`src/rtl/te_smooth_filter_pipe.sv`:
```
// te_smooth_filter_pipe
// ---------------------------------------------------------------------------
// Three-stage pipelined 3x3 smoothing filter for the transmission-estimate
// path.  Each window carries its own kernel mode: passthrough, 1-2-1 2-D
// Gaussian, vertical-only 1-2-1 or horizontal-only 1-2-1.  Results can be
// rounded half-up or truncated at elaboration time.
//
// Ports
//   clk        system clock
//   rst        synchronous, active-high reset
//   in_valid   window and mode valid this cycle
//   in_ready   block accepts a window this cycle (low only while stalled)
//   in_mode    kernel select: 0 pass, 1 gauss2d, 2 vert, 3 horiz
//   in_win     packed 3x3 window, row-major, pixel 1 (top-left) in the LSBs
//   out_valid  filtered pixel valid
//   out_ready  downstream accepts the pixel
//   out_pix    filtered pixel
//   out_mode   mode that travelled with this pixel's window
// ---------------------------------------------------------------------------
module te_smooth_filter_pipe #(
    parameter int DATA_WIDTH = 8,
    parameter bit ROUND      = 1'b1
) (
    input  logic                    clk,
    input  logic                    rst,
    input  logic                    in_valid,
    output logic                    in_ready,
    input  logic [1:0]              in_mode,
    input  logic [9*DATA_WIDTH-1:0] in_win,
    output logic                    out_valid,
    input  logic                    out_ready,
    output logic [DATA_WIDTH-1:0]   out_pix,
    output logic [1:0]              out_mode
);

    localparam int PW = DATA_WIDTH + 3;
    localparam int SW = DATA_WIDTH + 4;

    localparam logic [1:0] MODE_PASS  = 2'd0;
    localparam logic [1:0] MODE_GAUSS = 2'd1;
    localparam logic [1:0] MODE_VERT  = 2'd2;
    localparam logic [1:0] MODE_HORIZ = 2'd3;

    logic                    advance;

    logic                    s1_valid;
    logic [1:0]              s1_mode;
    logic [9*DATA_WIDTH-1:0] s1_win;

    logic [PW-1:0]           c [9];
    logic [PW-1:0]           p1, p2, p3;

    logic                    s2_valid;
    logic [1:0]              s2_mode;
    logic [PW-1:0]           s2_r1, s2_r2, s2_r3;

    logic [SW-1:0]           sum_rnd;
    logic [DATA_WIDTH-1:0]   result;

    // The whole pipeline moves as one: the only thing that can stop it is a
    // result sitting at the output that downstream has not taken yet.  Bubbles
    // are deliberately not squeezed out, so a stall freezes every stage.
    assign advance  = !(out_valid && !out_ready);
    assign in_ready = advance;

    // Stage 1 simply registers the incoming window and its mode.  The window
    // is only overwritten on a real transfer so the data lines hold steady
    // across bubbles.
    always_ff @(posedge clk) begin
        if (rst) begin
            s1_valid <= 1'b0;
            s1_mode  <= 2'd0;
            s1_win   <= '0;
        end else if (advance) begin
            s1_valid <= in_valid;
            if (in_valid) begin
                s1_mode <= in_mode;
                s1_win  <= in_win;
            end
        end
    end

    // Break the captured window into nine zero-extended pixels, wide enough
    // that the x2 and x4 weighted terms can be summed without overflow.
    always_comb begin
        for (int i = 0; i < 9; i++) begin
            c[i] = PW'(s1_win[i*DATA_WIDTH +: DATA_WIDTH]);
        end
    end

    // Three partial sums per mode.  For the 1-D kernels and passthrough the
    // taps are steered into the same three slots so stage 3 is a single
    // three-input adder regardless of mode; passthrough just parks the
    // centre pixel in the first slot.
    always_comb begin
        p1 = '0;
        p2 = '0;
        p3 = '0;
        case (s1_mode)
            MODE_PASS: begin
                p1 = c[4];
            end
            MODE_GAUSS: begin
                p1 = c[0] + (c[1] << 1) + c[2];
                p2 = (c[3] << 1) + (c[4] << 2) + (c[5] << 1);
                p3 = c[6] + (c[7] << 1) + c[8];
            end
            MODE_VERT: begin
                p1 = c[1];
                p2 = c[4] << 1;
                p3 = c[7];
            end
            MODE_HORIZ: begin
                p1 = c[3];
                p2 = c[4] << 1;
                p3 = c[5];
            end
            default: begin
                p1 = '0;
            end
        endcase
    end

    // Stage 2 registers the partial sums along with the mode so the final
    // stage knows which shift to apply.
    always_ff @(posedge clk) begin
        if (rst) begin
            s2_valid <= 1'b0;
            s2_mode  <= 2'd0;
            s2_r1    <= '0;
            s2_r2    <= '0;
            s2_r3    <= '0;
        end else if (advance) begin
            s2_valid <= s1_valid;
            if (s1_valid) begin
                s2_mode <= s1_mode;
                s2_r1   <= p1;
                s2_r2   <= p2;
                s2_r3   <= p3;
            end
        end
    end

    // Final add plus the half-LSB rounding term, then the shift is done by
    // picking the right bit field.  The Gaussian weights sum to 16 and the
    // 1-D kernels to 4, so the selected field always fits DATA_WIDTH bits.
    always_comb begin
        sum_rnd = SW'(s2_r1) + SW'(s2_r2) + SW'(s2_r3);
        if (ROUND) begin
            if (s2_mode == MODE_GAUSS) begin
                sum_rnd = sum_rnd + SW'(8);
            end else if (s2_mode != MODE_PASS) begin
                sum_rnd = sum_rnd + SW'(2);
            end
        end
        case (s2_mode)
            MODE_GAUSS: result = sum_rnd[DATA_WIDTH+3:4];
            MODE_VERT,
            MODE_HORIZ: result = sum_rnd[DATA_WIDTH+1:2];
            default:    result = sum_rnd[DATA_WIDTH-1:0];
        endcase
    end

    // Stage 3 is the output register.  On a bubble only out_valid drops;
    // the pixel and mode hold their last values.
    always_ff @(posedge clk) begin
        if (rst) begin
            out_valid <= 1'b0;
            out_pix   <= '0;
            out_mode  <= 2'd0;
        end else if (advance) begin
            out_valid <= s2_valid;
            if (s2_valid) begin
                out_pix  <= result;
                out_mode <= s2_mode;
            end
        end
    end

endmodule

```
`config.mk`:
```
export PLATFORM = asap7
export DESIGN_NAME = te_smooth_filter_pipe
export DESIGN_NICKNAME = d
export VERILOG_FILES = /design/src/rtl/te_smooth_filter_pipe.sv
export SDC_FILE = /design/constraint.sdc
export NUM_CORES = 1
export LEC_CHECK = 0
export ABC_CLOCK_PERIOD_IN_PS = 631
export BUFFER_PORTS_ARGS = -buffer_cell BUFx2_ASAP7_75t_R
export CAP_MARGIN = 20
export CORE_ASPECT_RATIO = 0.6
export CORE_UTILIZATION = 66
export CORNER = BC
export CTS_BUF_LIST = BUFx2_ASAP7_75t_R
export CTS_CLUSTER_SIZE = 28
export DETAILED_ROUTE_END_ITERATION = 10
export PLACE_DENSITY = 0.9
export SLEW_MARGIN = 10
export SYNTH_ARGS = -nofsm -noshare
export SYNTH_HDL_FRONTEND = slang
export SYNTH_SLANG_ARGS = --single-unit
```
`constraint.sdc`:
```
# times in ps, capacitances in fF
create_clock -name clk -period 631 [get_ports clk]
set_input_delay 63.1 -clock clk [delete_from_list [all_inputs] [get_ports clk]]
set_output_delay 63.1 -clock clk [all_outputs]
set_load 3 [all_outputs]
```
## After elaboration in Yosys (flattened, before gate mapping)

Cells that the tools add are included.

- $add $sub $neg: 10
- Equal/unequal tests: 6
- Muxes and demuxes: 6
- Bitwise logic cells: 1
- Reductions and logical operators: 10

Operators by type and width:

| operator | count |
|---|---|
| $pmux 11 s4 | 1 |
| $pmux 11 s3 | 1 |
| $mux 12 | 2 |
| $add 10x8->11 | 2 |
| $pmux 11 s2 | 1 |
| $add 8x9->10 | 2 |
| $pmux 8 s2 | 1 |
| $add 11x11->12 | 1 |
| $add 12x11->12 | 1 |
| $add 12x2->12 const B | 1 |
| $add 12x4->12 const B | 1 |
| $add 11x9->11 | 1 |
| $add 9x10->11 | 1 |
| $eq 2x2->1 const B | 4 |
| $reduce_and 2->1 | 3 |
| $eq 2x1->1 const B | 2 |
| $reduce_or 2->1 | 2 |
| $logic_not 1->1 | 2 |
| $logic_not 2->1 | 1 |
| $reduce_bool 2->1 | 1 |
| $logic_and 1x1->1 | 1 |
| $not 1->1 | 1 |

- Register bits: 122
- Bits of input ports: 78
- Output and inout port bits: 12
- Logic and storage cells: 44

## Longest topological paths before layout

Gate-level depths: netlist (run 1).

- Depth in word-level cells: 6
- Mapped depth: 16
- Gate-level depth less buffers: 16

## Worst setup path before layout (run 1)

Ideal clock, no wire load.

- Path type: register to register
- Start: reg s2_r2[1]
- End: reg out_pix[7]
- Library setup time: 15.1 ps
- Arrival time: 369.5 ps
- Required time: 615.9 ps
- Slack: 246.5 ps
- Stages on the path, launching flop included: 14
- Buffers on the path: 0
- Clock period less this slack: 384.5 ps
- Path through: DFFHQNx1 -> INVx1 -> FAx1 -> NOR3x1 -> INVx1 -> FAx1 -> INVx1 -> MAJx2 -> OA221x2 -> OA22x2 -> OR3x1 -> OR5x1 -> XOR2x2 -> AO22x2

- Longest elaborated chain between the ends: 6
- Elaborated cells between the ends (all ways): 7
- Those cells by class: add/sub (4); mux (3)

Ends and longest elaborated chain:

| item | RTL line | RTL |
|---|---|---|
| from (decl) | 55 | `logic [PW-1:0] s2_r1, s2_r2, s2_r3;` |
| from (signal assigned) | 138 | `s2_r2 <= p2;` |
| $add 11x11->12 * | 148 | `sum_rnd = SW'(s2_r1) + SW'(s2_r2) + SW'(s2_r3);` |
| $add 12x11->12 * | 148 |  |
| $add 12x2->12 | 153 | `sum_rnd = sum_rnd + SW'(2);` |
| $mux 12 | 152 | `end else if (s2_mode != MODE_PASS) begin` |
| $mux 12 * | 150 | `if (s2_mode == MODE_GAUSS) begin` |
| $pmux 8 s2 * | 156 | `case (s2_mode)` |
| to (signal assigned) | 174 | `out_pix <= result;` |
| to (decl) | 32 | `output logic [DATA_WIDTH-1:0] out_pix,` |

Mark *: on every way between the ends. The rest lies on a longest branch, timed or not.
A chain may end at the register's enable or synchronous reset.

## Final worst setup path (run 1)

- Start: reg s2_r2[1]
- End: reg out_pix[4]

The elaborated chain is that of the path after synthesis.

==> impl_metrics.toml, run 1 <==
[outcome]
outcome = "finished clean"

[drt]
max_used_layer = "M6"
drt_pass1_iterations = 4
wl_m2_um = 822
detail_route.iter0.violations = 286
route.m3.wl_um = 882
wirelength_mm = 2.15
drt_drc_violations_left = 0
dr_wl_m4_um = 405
routedWlPerCell_um = 2.24
viasPerCell = 7.96
drt.antenna.violating_nets = 0
dr_total_vias = 7647

[setup_path]
ff2ff_setup_slack_ps = 218
cp_slowest_cell = "FAx1_ASAP7_75t_R"
critical_path.reg2reg.startpoint = "s2_r2[1]"
cp.required_ps = 679
critical_path.max_fanout = 4
startpoint_type = "register"
critical_path.endpoint_type = "register"
arrival_ps = 461
timing.rr.end = "out_pix[4]"
setup_cp_type = "register to register"
r2r_cells = 13
critPathMaxStageDelay_ps = 73
worstPathCellList = "INVx1 > FAx1 > NOR3x1 > INVx1 > FAx1 > XOR2x2 > XNOR2x2 > AO21x1 > OR4x1 > XNOR2x1 > OA22x2 > OA211x2 > AOI211x1"

[logic_synthesis]
synth_cells = 819
synth_top_area_share_pct = 32.8
yosysWarnings = 1
synth-seq-area-share_pct = 32.8
post_synth_num_cell_types = 40
avgSynthCellArea_um2 = 0.129
post_synth_main_area_contributors = "DFFHQNx1_ASAP7_75t_R (33%), OA211x2_ASAP7_75t_R (14%), FAx1_ASAP7_75t_R (9.5%)"
ys_dominant_reg_cell = "DFFHQNx1_ASAP7_75t_R"
synthMostInstantiatedCell = "INVx1_ASAP7_75t_R"
share_of_synthesized_registers_carrying_an_async_set_or_reset_pct = 0
synth_area_um2 = 106
synth_top_cell_by_area = "DFFHQNx1_ASAP7_75t_R"
synth_fp_nets = 946
synth_seq_cells = 119
ys_top_cells_by_count = "INVx1_ASAP7_75t_R (148), OA211x2_ASAP7_75t_R (125), DFFHQNx1_ASAP7_75t_R (119), AO21x1_ASAP7_75t_R (76), BUFx2_ASAP7_75t_R (53)"

[clock_network]
cts.repair_timing.setup_buffer_count = 0
tritoncts = "built"
ctsLongestPathBuffers = 2
ctsRootBufferMaster = "BUFx2_ASAP7_75t_R"
clk_pin_slew_worst_paths_ps = 31
cts_repair_resize_count = 0
postCtsHoldBufs = 0
cts_sinks = 119
cts-htree-levels = 4
numCtsBuffers = 17
worstSkewPairLatency_ps = 61

[sta]
setup_repair_after_global_routing_missed_its_margin = "no"
fmaxAchievable_mhz = 2420
timing.final.hold_violations = 0
period_minus_slack_ps = 413
finClkSkew_ps = 6.27
worst_slew_pin_slew_ps = 240
tns_ps = 0
max_slew_margin_pct = 24.9
finalSetupViolations = 0
final_count_of_pins_violating_max_slew = 0
timing.final.crit_share_pct = 65.5

[power_and_ir_drop]
power.static_leakage_nw = 69.2
share_clk_of_total_power_pct = 24.6
seq_power_share_pct = 41.7
swShare_pct = 37.1
cell_internal_power_uw = 492
combinationalPowerShare_pct = 33.8
power.switching_uw = 290
vdd_ir_max_mv = 3.09
power_density_mw_per_mm2 = 6880

[floorplan]
floorplan.initialDensity_pct = 66.7
die_area_um2 = 216
core_um2 = 159
rows = 36
die_x_um = 18.3
ioPinCount = 90
die_y_um = 11.8

[hold_path]
worst_hold_path_cells = 2
destination_of_the_worst_hold_path = "s1_win[69]"
hp-start = "in_win[69]"
timing.hold.worst.class = "primary input to register"

[global_routing]
grtUsageTotal_pct = 12.3
grt_pass1_vias = 6788
pin_count_of_the_biggest_net_entering_global_routing = 62
overall_overflow_remaining_after_global_route = 0
grt_pass1_wl_mm = 3.45

[place]
port_buffers = 89
place_hpwl_mm = 1.58
numPlacedInstances = 929
gp_congestion = 0.606

[layout]
final-seq-area_um2 = 34.7
post_route_cells_drive_above_1_share_pct = 38.5
layout.nets = 1003
number_of_antenna_repair_diodes = 0
fillCellCount = 755
multiInputGateArea_um2 = 60.2
final-instance-count-excl-fill = 961
layout-area-overhead-vs-synth_pct = 7.52

[flow_run]
cap_viol_max_count = 0
## per-stage QoR
step / setup slack, ps / utilization (%) / hold WS (ps) / total power [mW] / area, um2
3_5_place_dp: 225 / 69.7 / 40.1 / 0.597 / 110
2_1_floorplan: 246 / - / 39.0 / 0.566 / 106
6_report: 218 / 71.7 / 19.2 / 0.782 / 114
4_1_cts: 220 / 71.7 / 18.6 / 0.778 / 114
3_3_place_gp: 234 / 69.7 / 40.3 / 0.594 / 110
5_1_grt: 209 / 71.7 / 14.6 / 0.803 / 114
## cells by family (layout without fill, tap and decap cells)
group / Yosys count / count (layout) / synth area share (%)
buffers and inverters: 205 / 275 / 10.3
DFF: 119 / 119 / 32.8
adders and majority gates: 55 / 55 / 10.2
AOI/OAI and AO/OA: 278 / 278 / 30.3
xor gates and xnor gates: 36 / 36 / 5.57
and+or+nand+nor: 126 / 126 / 10.8
## layout by cell type (no fill, tap or decap), drive strengths merged, types with 2 or more instances in the layout
cell and n:
NOR3 3, OR2 8, INV 161, OAI22 6, AND3 8, MAJ 6, FA 49, AO22 2
AOI221 3, DFFHQN 119, OA31 2, AO32 2, AO221 12, OA21 23, BUF 112, XOR2 15
AND2 12, AOI211 9, CKINVDC 2, OAI21 8, OR4 5, NOR2 19, AO21 76, OA22 3
AOI22 2, OA211 125, OR5 3, NAND2 50, OR3 18, XNOR2 21
## metal layers
| metal | track usage, % | vias to the layer above |
|---|---|---|
| M5 | 2.17 | 2 |
| M3 | 20.2 | 737 |
| M1 | - | 2791 |
| M4 | 4.59 | 59 |
| M2 | 33.9 | 4058 |
| M6 | 0 | 0 |
| M7 | 0 | - |
## critical path: cells and delay by family, from the launching register on
| kind | cells | cell delay (ps) |
|---|---|---|
| adder cells (fa/ha/maj) | 2 | 97 |
| XOR/XNOR | 3 | 86 |
| AO/OA/AOI/OAI | 4 | 80 |
| AND/OR/NAND/NOR | 2 | 62 |
| flip-flops | 1 | 45 |
| buffers and inverters | 2 | 28 |
## power groups by stage
stage               clock, mW  sequential [mW]  combinational, mW
CTS                     0.190            0.325              0.262
global placement            0            0.336              0.258
global route            0.202            0.327              0.275
finish                  0.192            0.326              0.264
floorplan                   0            0.330              0.236
detailed placement          0            0.336              0.261
## final cells by class
| cell class | instances | share of cell area [%] |
|---|---|---|
| clock buffers | 17 | 1.09 |
| clock inverters | 15 | 1.68 |
| inverters | 148 | 5.71 |
| multi-input cells | 495 | 53.0 |
| flip-flops and latches | 119 | 30.5 |
| well taps | 72 | 1.85 |
| repair buffers | 95 | 6.17 |
## flip-flops by register name, indices dropped and copies added (netlist names)
register   flops
s2_mode        2
out_pix        8
s2_valid       1
s2_r3         10
s1_win        72
out_valid      1
s2_r1         10
s2_r2         10
s1_mode        2
out_mode       2
s1_valid       1
## worst max-delay path by stage
stage | startpoint | endpoint | slack, ps | cells after the start
2_1_floorplan | s2_r2[1] | out_pix[7] | 246 | 13
3_3_place_gp | s2_r2[1] | out_pix[7] | 234 | 13
3_5_place_dp | s2_r2[1] | out_pix[7] | 225 | 13
4_1_cts | s2_r2[1] | out_pix[4] | 220 | 13
5_1_grt | s2_r2[2] | out_pix[4] | 209 | 11
6_report | s2_r2[1] | out_pix[4] | 218 | 13
Note: power is estimated with default switching activity, not from simulation.
==> run 2: changes to the inputs <==
Settings changed: ABC_CLOCK_PERIOD_IN_PS 631 to 410, CORE_UTILIZATION 66 to 61, PLACE_DENSITY 0.9 to 0.84.
Clock period 631 ps to 410 ps, I/O delays scaled along.
==> run 2 against run 1 <==
Cell count rose by 8.6%. Sequential power rose by 52%. Maximum frequency rose by 3.7%. Sequential share of layout area fell by 1.5 points. Combinational power rose by 64%. Non-clock buffer count rose by 81. Global-route usage fell by 0.47 points. Clock skew rose by 0.89 ps. First-iteration DRC count rose by 18%. Die area rose by 7.0%. Clock-buffer cell count rose by 1.
==> impl_metrics.toml, run 2 (synthesis gave the netlist of run 1 again) <==
[floorplan]
die_y_um = 12.2
ioPinCount = 90
die_area_um2 = 232
rows = 37
core_um2 = 169
die_x_um = 19.0
floorplan.initialDensity_pct = 62.4

[power_and_ir_drop]
power_density_mw_per_mm2 = 10100
share_clk_of_total_power_pct = 23.2
swShare_pct = 36.3
power.static_leakage_nw = 73.0
vdd_ir_max_mv = 3.27
power.switching_uw = 439
seq_power_share_pct = 41.0
combinationalPowerShare_pct = 35.7
cell_internal_power_uw = 769

[drt]
drt.antenna.violating_nets = 0
dr_total_vias = 7986
viasPerCell = 7.65
routedWlPerCell_um = 2.16
drt_drc_violations_left = 0
drt_pass1_iterations = 4
wirelength_mm = 2.25
detail_route.iter0.violations = 338

[clock_network]
cts-htree-levels = 4
cts_sinks = 119
ctsLongestPathBuffers = 2
numCtsBuffers = 17
worstSkewPairLatency_ps = 61
clk_pin_slew_worst_paths_ps = 29
tritoncts = "built"
ctsRootBufferMaster = "BUFx2_ASAP7_75t_R"

[place]
place_ws_ps = -10.9
port_buffers = 89
gp_congestion = 0.591
place_hpwl_mm = 1.59

[sta]
finalSetupViolations = 0
worst_slew_pin_slew_ps = 170
setup_repair_after_global_routing_missed_its_margin = "no"
tns_ps = 0
period_minus_slack_ps = 399
finClkSkew_ps = 7.15
timing.final.hold_violations = 0
holdWs_ps = 8.94
final_count_of_pins_violating_max_slew = 0
timing.final.crit_share_pct = 97.2
post-route-worst-setup-slack_ps = 11.5
fmaxAchievable_mhz = 2510
max_slew_margin_pct = 46.8

[setup_path]
arrival_ps = 446
critical_path.max_fanout = 7
setup_cp_type = "register to register"
cp.required_ps = 458
critical_path.endpoint_type = "register"
startpoint_type = "register"

[layout]
layout-area-overhead-vs-synth_pct = 13.0
largest_register_ffs = 72
layout.cells.most_common = "BUFx2_ASAP7_75t_R"
fillCellCount = 776
max_flop_register = "s1_win"
number_of_antenna_repair_diodes = 0
post_route_cells_drive_above_1_share_pct = 43.6
commonest_cells_after_routing_fill_and_taps_aside = "BUFx2_ASAP7_75t_R (182), INVx1_ASAP7_75t_R (147), OA211x2_ASAP7_75t_R (125), DFFHQNx1_ASAP7_75t_R (119), AO21x1_ASAP7_75t_R (76)"
layout.nets = 1084

[flow_run]
cap_viol_max_count = 0

[global_routing]
grt_pass1_wl_mm = 3.53
pin_count_of_the_biggest_net_entering_global_routing = 68
grt_pass1_vias = 7057
grtUsageTotal_pct = 11.8
overall_overflow_remaining_after_global_route = 0

[outcome]
outcome = "finished clean"

[hold_path]
timing.hold.worst.class = "primary input to register"
## run 2: cell types whose count changed in the layout (fill, tap and decap cells not counted)
cell	delta
BUFx2_ASAP7_75t_R	+76
BUFx3_ASAP7_75t_R	+4
BUFx6f_ASAP7_75t_R	+2
CKINVDCx5p33_ASAP7_75t_R	-1
INVx3_ASAP7_75t_R	+3
INVx4_ASAP7_75t_R	-2
INVx5_ASAP7_75t_R	+4
INVx6_ASAP7_75t_R	-5
## run 2: stage by stage
stage | instances | total power [mW] | cell area [um2] | utilization [%]
3_5_place_dp | 934 | 0.921 | 111 | 65.5
5_1_grt | 1044 | 1.24 | 119 | 70.5
6_report | 1044 | 1.21 | 119 | 70.5
2_1_floorplan | 819 | 0.871 | 106 | -
3_3_place_gp | 934 | 0.917 | 111 | 65.5
4_1_cts | 1029 | 1.20 | 118 | 69.8
## run 2: area by class of cell
type | count | area [um2] | area share, %
Inverter | 148 | 6.49 | 5.43
Tap cell | 74 | 2.16 | 1.81
Clock inverter | 14 | 1.46 | 1.22
Timing Repair Buffer | 176 | 13.1 | 11.0
Sequential cell | 119 | 34.7 | 29.1
Clock buffer | 18 | 1.31 | 1.10
Multi-Input combinational cell | 495 | 60.2 | 50.4
## run 2: layer usage
layer / track usage (%) / up-vias / wire (um)
M7: 0 / - / 0
M6: 0 / 0 / 2
M5: 2.12 / 4 / 50
M4: 3.74 / 62 / 385
M3: 20.2 / 703 / 967
M2: 32.3 / 4266 / 844
M1: - / 2951 / -
## run 2: worst max-delay path, cell delays in order (launching register included)
cell,delay [ps]
DFFHQNx1_ASAP7_75t_R,43
INVx1_ASAP7_75t_R,14
FAx1_ASAP7_75t_R,116
XOR2x2_ASAP7_75t_R,45
XNOR2x2_ASAP7_75t_R,29
AO21x1_ASAP7_75t_R,24
OR4x1_ASAP7_75t_R,36
XNOR2x1_ASAP7_75t_R,22
OA22x2_ASAP7_75t_R,20
OA211x2_ASAP7_75t_R,26
AOI211x1_ASAP7_75t_R,11
## run 2: power groups by stage
stage / Combinational, mW / Sequential, mW / Clock, mW
2_1_floorplan: 0.363 / 0.508 / 0
3_3_place_gp: 0.405 / 0.511 / 0
3_5_place_dp: 0.409 / 0.511 / 0
4_1_cts: 0.425 / 0.495 / 0.279
5_1_grt: 0.449 / 0.497 / 0.293
6_report: 0.432 / 0.496 / 0.280
## run 2: final timing paths
check | from | slack [ps] | endpoint | cells after the start
setup / recovery | s2_r2[3] | 11 | out_pix[4] | 10
hold / removal | in_win[70] | 9 | s1_win[70] | 3
setup reg to reg | s2_r2[3] | 11 | out_pix[4] | 10
hold reg to reg | out_pix[4] | 41 | out_pix[4] | 1
## run 2: repair_timing
| action | in CTS | in global routing |
|---|---|---|
| gates resized for setup | 0 | 0 |
| hold buffers | 60 | 15 |
| setup endpoints to repair | 1 | 1 |
| endpoints found under the hold margin | 60 | 15 |
| pin swaps | 1 | 1 |
| setup buffers | 3 | 0 |
